<file path="src/rtl/fifo_wr_arbiter.sv">
// fifo_wr_arbiter: round-robin, burst-locking arbiter sharing one FIFO write
// port among NUM_REQ valid/ready requesters. A grant is held for a whole
// burst, which ends on req_last or at MAX_BURST beats. Priority then rotates.
//
// Handshake: a beat moves on any cycle where valid and ready are both high.
// This holds for each requester (req_val/req_rdy) and for the FIFO side
// (out_val/out_rdy). Ready never depends on the valid of the same channel.
// Valid may drop at any time, and the grant is kept while it is low.
module fifo_wr_arbiter #(
    parameter int NUM_REQ   = 4,
    parameter int WIDTH     = 8,
    parameter int MAX_BURST = 16,
    localparam int IW = (NUM_REQ > 1) ? $clog2(NUM_REQ) : 1,
    localparam int CW = $clog2(MAX_BURST + 1)
) (
    input  logic                     clk,
    input  logic                     rst,
    input  logic [NUM_REQ-1:0]       req_val,
    input  logic [NUM_REQ*WIDTH-1:0] req_data,
    input  logic [NUM_REQ-1:0]       req_last,
    output logic [NUM_REQ-1:0]       req_rdy,
    output logic                     out_val,
    output logic [WIDTH-1:0]         out_data,
    output logic                     out_last,
    input  logic                     out_rdy,
    output logic                     grant_val,
    output logic [IW-1:0]            grant_idx,
    output logic                     burst_trunc,
    output logic                     dbg_state,
    output logic [CW-1:0]            dbg_beat_cnt
);

    typedef enum logic {IDLE = 1'b0, BUSY = 1'b1} state_t;

    localparam logic [CW-1:0] CAP = CW'(MAX_BURST - 1);

    state_t        state;
    logic [IW-1:0] last_grant;
    logic [CW-1:0] beat_cnt;

    logic          busy;
    logic          win_found;
    logic [IW-1:0] win_idx;
    logic [IW-1:0] cand;
    logic          xfer;

    // The grant is suppressed during reset, so no beat is accepted then.
    assign busy = (state == BUSY) && !rst;

    // Round-robin scan starting just after the previous grantee.
    always_comb begin
        win_found = 1'b0;
        win_idx   = '0;
        cand      = '0;
        for (int k = 1; k <= NUM_REQ; k++) begin
            cand = IW'((int'(last_grant) + k) % NUM_REQ);
            if (!win_found && req_val[cand]) begin
                win_found = 1'b1;
                win_idx   = cand;
            end
        end
    end

    // Combinational data path from the granted requester to the FIFO port.
    always_comb begin
        out_data    = req_data[int'(grant_idx)*WIDTH +: WIDTH];
        out_val     = busy && req_val[grant_idx];
        out_last    = busy && (req_last[grant_idx] || (beat_cnt == CAP));
        grant_val   = busy;
        xfer        = out_val && out_rdy;
        burst_trunc = xfer && out_last && !req_last[grant_idx];
        for (int i = 0; i < NUM_REQ; i++) begin
            req_rdy[i] = busy && out_rdy && (grant_idx == IW'(i));
        end
    end

    assign dbg_state    = (state == BUSY);
    assign dbg_beat_cnt = beat_cnt;

    // Grant FSM: arbitrate in IDLE, then count beats in BUSY until the burst ends.
    always_ff @(posedge clk) begin
        if (rst) begin
            state      <= IDLE;
            last_grant <= IW'(NUM_REQ - 1);
            grant_idx  <= '0;
            beat_cnt   <= '0;
        end else begin
            case (state)
                IDLE: begin
                    if (win_found) begin
                        grant_idx <= win_idx;
                        beat_cnt  <= '0;
                        state     <= BUSY;
                    end
                end
                BUSY: begin
                    if (xfer) begin
                        if (out_last) begin
                            last_grant <= grant_idx;
                            beat_cnt   <= '0;
                            state      <= IDLE;
                        end else begin
                            beat_cnt <= beat_cnt + 1'b1;
                        end
                    end
                end
                default: state <= IDLE;
            endcase
        end
    end

endmodule

</file>
<file path="config.mk">
export PLATFORM = asap7
export DESIGN_NAME = fifo_wr_arbiter
export DESIGN_NICKNAME = d
export VERILOG_FILES = /design/src/rtl/fifo_wr_arbiter.sv
export SDC_FILE = /design/constraint.sdc
export NUM_CORES = 1
export LEC_CHECK = 0
export BUFFER_PORTS_ARGS = -buffer_cell BUFx2_ASAP7_75t_R
export CAP_MARGIN = 20
export CORE_MARGIN = 1
export CORE_UTILIZATION = 40
export CORNER = BC
export DETAILED_ROUTE_END_ITERATION = 16
export GPL_TIMING_DRIVEN = 0
export PLACE_DENSITY = 0.71
export REMOVE_ABC_BUFFERS = 1
export SYNTH_ARGS = -nofsm -noshare
export SYNTH_HDL_FRONTEND = slang
export SYNTH_SLANG_ARGS = --single-unit
</file>
<file path="constraint.sdc">
# times in ps, capacitances in fF
create_clock -name clk -period 415 [get_ports clk]
set_input_delay 20.75 -clock clk [delete_from_list [all_inputs] [get_ports clk]]
set_output_delay 20.75 -clock clk [all_outputs]
set_load 0.5 [all_outputs]
</file>
## Word-level counts from Yosys, hierarchy flattened

Cells that the tools add are included.

| operators by class | value |
|---|---|
| add/sub/neg operators | 5 |
| multiply operators | 0 |
| divide/modulo/power cells | 0 |
| $lt $le $gt $ge | 5 |
| equal/unequal tests | 6 |
| shifts and indexed selects | 1 |
| muxes and demuxes | 28 |
| bitwise operators | 1 |
| reductions and logical operators | 24 |

Operators with widths:

| operator | count |
|---|---|
| variable part select 32 x 6 -> 8 bit | 1 |
| < comparator 2 x 3 -> 1 bit (second input constant) | 5 |
| 2-to-1 mux 5 bit | 3 |
| logical AND 1 bit | 14 |
| 2-to-1 mux 1 bit | 13 |
| binary-select mux 1 bit (select 2 bit) | 6 |
| case mux 5 bit (2 select lines) | 1 |
| 2-to-1 mux 2 bit | 4 |
| adder 5 x 1 -> 5 bit (second input constant) | 1 |
| == test 5 x 4 -> 1 bit (second input constant) | 1 |
| zero test 1 bit | 5 |
| adder 2 x 1 -> 2 bit (second input constant) | 2 |
| adder 2 bit (second input constant) | 2 |
| == test 2 bit (second input constant) | 2 |
| AND reduction 2 bit | 2 |
| AND reduction 3 bit | 1 |
| == test 2 x 1 -> 1 bit (second input constant) | 1 |
| zero test 2 bit | 1 |
| inequality test 2 x 1 -> 1 bit (second input constant) | 1 |
| inequality test 2 bit (second input constant) | 1 |
| case mux 1 bit (2 select lines) | 1 |
| logical OR 1 bit | 1 |
| inverter 1 bit | 1 |

| word-level totals | value |
|---|---|
| bits in registers | 10 |
| bits in latches | 0 |
| bits in writable memories | 0 |
| ROM bits | 0 |
| bits of input ports | 43 |
| word-level logic and storage cells | 74 |
| memories kept | 0 |

## Depth between registers and ports, before layout

Gate-level depths: netlist of the first run.

| logic depth | value |
|---|---|
| depth in word-level cells | 15 |
| depth in mapped cells | 6 |
| gate-level depth less buffers | 6 |

## Worst setup path before layout of the first run

Ideal clock, no wire load.

| path | value |
|---|---|
| path kind | reg2out |
| start point | reg beat_cnt[0] (netlist: dbg_beat_cnt[0]) |
| end point | out burst_trunc |
| arrival | 161.4 ps |
| required time | 394.2 ps |
| slack | 232.9 ps |
| cell stages (with the launch flop) | 7 |
| buffers on the path | 1 |
| path through | DFFHQNx1 OR3x1 OR3x1 OA21x2 BUFx4f NOR2x1 OA21x2 |

| between the ends | value |
|---|---|
| longest elaborated chain between the ends | 5 |

RTL lines:

| what | RTL line | text |
|---|---|---|
| from (decl) | 39 | `logic [CW-1:0] beat_cnt;` |
| from (signal assigned) | 103 | `beat_cnt <= beat_cnt + 1'b1;` |
| == test 5 x 4 -> 1 bit | 68 | `out_last = busy && (req_last[grant_idx] \|\| (beat_cnt == CAP));` |
| logical OR 1 bit | 68 |  |
| logical AND 1 bit | 68 |  |
| logical AND 1 bit (2 in series) | 71 | `burst_trunc = xfer && out_last && !req_last[grant_idx];` |
| to (decl) | 28 | `output logic burst_trunc,` |

Every way passes these cells.

## Worst setup path in the final report of the first run

| path | value |
|---|---|
| start point | reg grant_idx[0] |
| end point | out burst_trunc |

| between the ends | value |
|---|---|
| longest elaborated chain between the ends | 6 |
| elaborated cells between the ends (all ways) | 11 |

RTL lines:

| what | RTL line | text |
|---|---|---|
| from (decl) | 27 | `output logic [IW-1:0] grant_idx,` |
| from (signal assigned) | 91 | `grant_idx <= win_idx;` |
| binary-select mux 1 bit (select 2 bit), on equally long branches | 67, 68, 71 |  |
| 2-to-1 mux 1 bit, on equally long branches | 67, 68, 71 |  |
| logical AND 1 bit / logical OR 1 bit (equally long branches) | 67, 68 |  |
| logical AND 1 bit, on equally long branches | 70, 68 |  |
| logical AND 1 bit | 71 |  |
| logical AND 1 bit (*) | 71 |  |

Mark *: on every way between the ends. The rest lies on a longest branch, timed or not. The select of a mux whose other input is x is not followed.

==> results of run 1 <==
-- kinds of logic (layout without fill, tap and decap cells) --
group	after synthesis	in the layout
AO/OA/AOI/OAI	64	64
buffers and inverters	26	86
flip-flops	10	10
AND/OR/NAND/NOR	60	60
-- how the worst max path moves through the flow --
| stage | start | end | slack [ps] | depth (start not counted) |
|---|---|---|---|---|
| final | grant_idx[0] | burst_trunc | 86 | 6 |
| after global routing | grant_idx[0] | burst_trunc | 71 | 6 |
| after CTS | grant_idx[0] | burst_trunc | 85 | 6 |
| after detailed placement | grant_idx[0] | burst_trunc | 117 | 6 |
| after global placement | grant_idx[0] | burst_trunc | 116 | 6 |
| after floorplan | grant_idx[0] | burst_trunc | 165 | 5 |
-- power groups by stage --
| stage | clock network, mW | registers, mW | logic [mW] |
|---|---|---|---|
| 5_1_grt | 0.0229 | 0.0477 | 0.0933 |
| 3_3_place_gp | 0 | 0.0484 | 0.0896 |
| 3_5_place_dp | 0 | 0.0484 | 0.0897 |
| 2_1_floorplan | 0 | 0.0472 | 0.0628 |
| 6_report | 0.0213 | 0.0471 | 0.0891 |
| 4_1_cts | 0.0215 | 0.0472 | 0.0899 |
-- sequential cells by signal, indices dropped and copies added, names as in the netlist --
register and count:
dbg_beat_cnt 5, grant_idx 2, last_grant 2, dbg_state 1
-- routing by layer --
layer | part of all wire | vias up
M6 | 0 | 0
M7 | 0 | -
M4 | 0.098 | 47
M5 | 0.098 | 0
M3 | 0.44 | 97
M2 | 0.37 | 769
M1 | - | 675
-- cell usage in the layout (no fill, tap or decap), types with 3 or more instances in the layout --
master	instances
AND2x2	28
AND3x1	3
AO21x1	24
BUFx2	69
DFFHQNx1	10
INVx1	16
NAND2x1	3
NOR2x1	7
OA211x2	7
OA21x2	21
OR2x2	9
OR3x1	4
-- layout make-up --
type / instances / area (um2)
fillers: 239 / 17.4
multi-input cells: 124 / 12.4
repair buffers: 66 / 4.81
flip-flops and latches: 10 / 2.92
well taps: 46 / 1.34
inverters: 17 / 0.802
clock buffers: 3 / 0.219
-- worst max-delay path, stage by stage, from the launching register on --
cell	delay (ps)
DFFHQNx1	86
INVx1	74
AO21x2	42
AOI22x1	24
NOR2x1	18
OA21x2	17
BUFx2	13
==> out/qor.yml, run 1 <==
setup_path:
  r2r_slack_ps: 136
  r2r-end: "dbg_beat_cnt[2]"
  path_max_fanout: 25
  crit_required_ps: 394
  endpoint_kind: "output pin"
  cp.arrival_ps: 308
  startpoint_type: "register"
  critPathKind: "register to output pin"
  worstRegToRegCells: 5
  r2r-start: "grant_idx[0]"
pwr:
  pwr-share-clk: 0.135
  switchingPower_uw: 54.1
  p_leak_nw: 14.9
  seqPwrFrac: 0.299
  pwr_density_cell_nw_per_um2: 7000
  p_comb_frac: 0.566
  swShare: 0.343
  power.total_uw: 158
  vdd_drop_max_mv: 1.74
  internal_power_uw: 103
worst_hold_path:
  min_delay_path_depth: 2
  hold_end: "dbg_state"
  min_path_type: "input port to register"
  hp-start: "rst"
synth:
  synthAdderAreaFrac: 0
  async_flop_share: 0
  synth_cell_types: 29
  synth_comb_area_leader: "compound AO/OA/AOI/OAI gates"
  syn_inst: 160
  ys_seq_elements: 10
  synth_compound_area_frac: 0.404
  yosysTopAreaCellShare: 0.173
  yosys.area_share.simple: 0.333
  yosys.area.top_type: "DFFHQNx1"
  synth_ff_type: "DFFHQNx1"
  syn_area_um2: 16.9
  ys_top_cells_by_count: "AND2x2 (28), AO21x1 (24), OA21x2 (21), INVx1 (16), DFFHQNx1 (10)"
  ys_seq_area_frac: 0.173
  synth_area_per_cell_um2: 0.105
  yosysMostFrequentCell: "AND2x2"
  yosys_warnings: 1
  synth-xor-area-share: 0
  synth_area_leaders: "DFFHQNx1 (17%), AND2x2 (15%), OA21x2 (13%)"
layout:
  nets: 265
  drive_gt1_frac: 0.645
  final_cells: 266
  finalCoreUtilization: 0.564
  final_area_um2: 22.5
  n_antenna_cell: 0
  area_delta_synth_final_pct: 33.6
grt:
  use_m3: 0.126
  grt_max_degree: 26
  first_global_vias: 1518
  grt.busiest_layer: "M2"
  grt_overflow: 0
  grt_util_all_layers: 0.0678
  grt_util_m4: 0.0286
  m2_usage: 0.145
  grt_pass1_wl_um: 628
clocking:
  cts_sinks: 10
  numCtsBuffers: 3
  clk_path_buf_depth: 2
  clock_latency_ps: 28
  cts_tree: "built"
  clkTransAtPathRegs_ps: 13
  cts_htree_levels: 1
  postCtsHoldBufs: 0
  clockRootBuffer: "BUFx2"
  cts-resized-gates: 0
  cts_setup_buffers: 0
place:
  placed_cells: 263
  place_area_um2: 22.3
  portBuffers: 66
  gp_congestion: 0.498
  dpl.hpwl_um: 322
  place_ws_ps: 117
timing:
  worst_pin_slew_ps: 122
  fmax_ghz: 3.04
  fin_crit_sh: 0.792
  fin_worst_skew_ps: 1.19
  max_slew_margin: 0.620
  hold_ws_ps: 4.25
  setup_slack_ps: 86.4
  final_max_slew_viol_count: 0
  fin_crit_ps: 329
  setup_tns_ps: 0
  setup_violations: 0
  finalHoldViolations: 0
  rsz0062_at_grt: "no"
route:
  vias_per_cell: 5.97
  drtIter0Drc: 20
  route.m3.wl_um: 174
  drtPass1Iterations: 3
  drt-total-wl_um: 400
  routedLengthm2_um: 147
  post_drt_wl_per_cell_um: 1.50
  drc: 0
  vias: 1588
  ant_nets: 0
  wl_m4_um: 39
die:
  die_y_um: 8.49
  start_util: 0.422
  pin_count: 67
  die_area_um2: 72.1
  die_w_um: 8.49
  num_rows: 23
  core_area_um2: 39.9
run_status:
  status: "completed"
job:
  maxCapViolations: 0
Note: power is estimated with default switching activity, not from simulation.
==> inputs of run 2 (changes only) <==
==> constraint.sdc (replaced) <==
# times in ps, capacitances in fF
create_clock -name clk -period 320 [get_ports clk]
set_input_delay 16 -clock clk [delete_from_list [all_inputs] [get_ports clk]]
set_output_delay 16 -clock clk [all_outputs]
set_load 0.5 [all_outputs]
==> run 2 against run 1 <==
  * Sequential power is 30% higher
  * Routed wire length increased by 1.0%
  * Clock skew rose by 0.11 ps
  * Cell count increased by 0.38%
  * Core utilization is 0.22 points higher
  * Worst hold slack gained 6.5 ps
  * First-iteration DRC count rose by 20%
  * Critical path type unchanged
==> out/qor.yml, run 2 (synthesized netlist as in run 1, its figures left out) <==
pwr:
  internal_power_uw: 134  # +30%
  p_comb_frac: 0.566  # about the same
  pwr-share-clk: 0.135  # about the same
  switchingPower_uw: 70.4  # +30%
  seqPwrFrac: 0.299  # about the same
  vdd_drop_max_mv: 2.26  # +30%
  p_leak_nw: 15.0  # +0.39%
  swShare: 0.344  # +0.000385
  pwr_density_cell_nw_per_um2: 9060  # +29%
setup_path:
  endpoint_kind: "output pin"
  worstRegToRegCells: 5  # unchanged
  cp.arrival_ps: 279  # -29 ps
  path_max_fanout: 25  # unchanged
  critPathKind: "register to output pin"
  r2r-start: "grant_idx[0]"
  r2r-end: "dbg_beat_cnt[2]"
  r2r_slack_ps: 69  # -67 ps
  crit_required_ps: 304  # -90 ps
  startpoint_type: "register"
route:
  vias: 1618  # +1.9%
  drc: 0  # unchanged
  vias_per_cell: 6.06  # +1.5%
  drt-total-wl_um: 404  # +1.0%
  drtIter0Drc: 24  # +20%
  drtPass1Iterations: 2  # -1
  ant_nets: 0  # unchanged
  post_drt_wl_per_cell_um: 1.51  # +0.62%
clocking:
  clk_path_buf_depth: 2  # unchanged
  clock_latency_ps: 28  # about the same
  clkTransAtPathRegs_ps: 13  # about the same
  clockRootBuffer: "BUFx2"
  cts_setup_buffers: 0  # unchanged
  cts_htree_levels: 1  # unchanged
  numCtsBuffers: 3  # unchanged
  cts_tree: "built"
  cts_sinks: 10  # unchanged
timing:
  setup_violations: 0  # unchanged
  rsz0062_at_grt: "no"
  fin_worst_skew_ps: 1.30  # +0.110 ps
  fmax_ghz: 3.39
  worst_pin_slew_ps: 122  # +0.682 ps
  fin_crit_ps: 295
  setup_tns_ps: 0  # unchanged
  final_max_slew_viol_count: 0  # unchanged
  fin_crit_sh: 0.921
  max_slew_margin: 0.618  # -0.00213
  finalHoldViolations: 0  # unchanged
die:
  die_area_um2: 72.1  # unchanged
  die_y_um: 8.49  # unchanged
  pin_count: 67  # unchanged
  num_rows: 23  # unchanged
  start_util: 0.422  # unchanged
  core_area_um2: 39.9  # unchanged
  die_w_um: 8.49  # unchanged
layout:
  drive_gt1_frac: 0.652  # +0.00613
  final_common_cell: "BUFx2"
  mostFrequentLayoutCells: "BUFx2 (70), AND2x2 (28), AO21x1 (24)"
  largest_register_ffs: 5  # unchanged
  final_cells: 267  # +0.38%
  nets: 266  # +0.38%
  final_area_um2: 22.6  # +0.39%
  area_delta_synth_final_pct: 34.1
  fill_cells: 240  # +0.42%
  n_antenna_cell: 0  # unchanged
  finalCoreUtilization: 0.566  # +0.00219
job:
  maxCapViolations: 0  # unchanged
place:
  placed_cells: 263  # unchanged
  portBuffers: 66  # unchanged
  gp_congestion: 0.498  # unchanged
  place_area_um2: 22.3  # unchanged
  dpl.hpwl_um: 322  # unchanged
grt:
  grt_overflow: 0  # unchanged
  grt_max_degree: 26  # unchanged
  grt_util_all_layers: 0.0680  # +0.000209
  grt_pass1_wl_um: 630  # +0.32%
  first_global_vias: 1522  # +0.26%
worst_hold_path:
  hp-start: "rst"
  min_path_type: "input port to register"
  hold_end: "dbg_state"
  min_delay_path_depth: 3  # +1
run_status:
  status: "completed"
-- run 2: changes by cell type in the layout (fill, tap and decap cells not counted) --
| cell | before | now |
|---|---|---|
| INVx2 | 0 | 1 |
| INVx1 | 16 | 15 |
| BUFx2 | 69 | 70 |
-- run 2: timing repair --
item | 4_1_cts | 5_1_grt
hold buffers | 1 | 0
hold endpoints to repair | 1 | 0
gates resized for setup | 1 | 0
endpoints found under the setup margin | 1 | 0
-- run 2: layout make-up --
class / count / area, um2 / share of cell area
Clock buffer: 3 / 0.219 / 0.00968
Inverter: 17 / 0.816 / 0.0361
Multi-Input combinational cell: 124 / 12.4 / 0.550
Sequential cell: 10 / 2.92 / 0.129
Tap cell: 46 / 1.34 / 0.0594
Timing Repair Buffer: 67 / 4.88 / 0.216
-- run 2: critical path: stages (launching register included) --
cell and delay, ps:
DFFHQNx1 88, INVx2 49, AO21x2 37, AOI22x1 24
NOR2x1 18, OA21x2 17, BUFx2 13
-- run 2: how the worst max path moves through the flow --
stage | start | to | slack, ps
after global placement | grant_idx[0] | burst_trunc | 26
final | grant_idx[0] | burst_trunc | 25
after CTS | grant_idx[0] | burst_trunc | 24
after global routing | grant_idx[0] | burst_trunc | 11
after detailed placement | grant_idx[0] | burst_trunc | 27
after floorplan | grant_idx[0] | dbg_beat_cnt[2] | 71
-- run 2: metal layers --
metal | wire (um) | up-vias | share of wire | global-route usage
M5 | 39 | 0 | 0.097 | 0.0325
M6 | 0 | 0 | 0 | 0
M1 | - | 677 | - | -
M2 | 146 | 780 | 0.36 | 0.146
M4 | 42 | 49 | 0.10 | 0.0280
M7 | 0 | - | 0 | 0
M3 | 177 | 112 | 0.44 | 0.128
-- run 2: per-stage QoR --
stage          setup WS [ps]  power (mW)  hold slack (ps)
6_report                25.2       0.205             10.7
4_1_cts                 24.2       0.206             9.83
2_1_floorplan           70.6       0.143             11.6
3_5_place_dp            27.1       0.179             30.7
5_1_grt                 10.9       0.213             9.88
3_3_place_gp            26.2       0.179             30.6
-- run 2: power by group through the flow --
stage          Sequential, mW  Combinational [mW]  Clock [mW]
3_5_place_dp           0.0628               0.116           0
5_1_grt                0.0620               0.121      0.0296
6_report               0.0613               0.116      0.0276
4_1_cts                0.0614               0.117      0.0279
3_3_place_gp           0.0628               0.116           0
2_1_floorplan          0.0612              0.0814           0
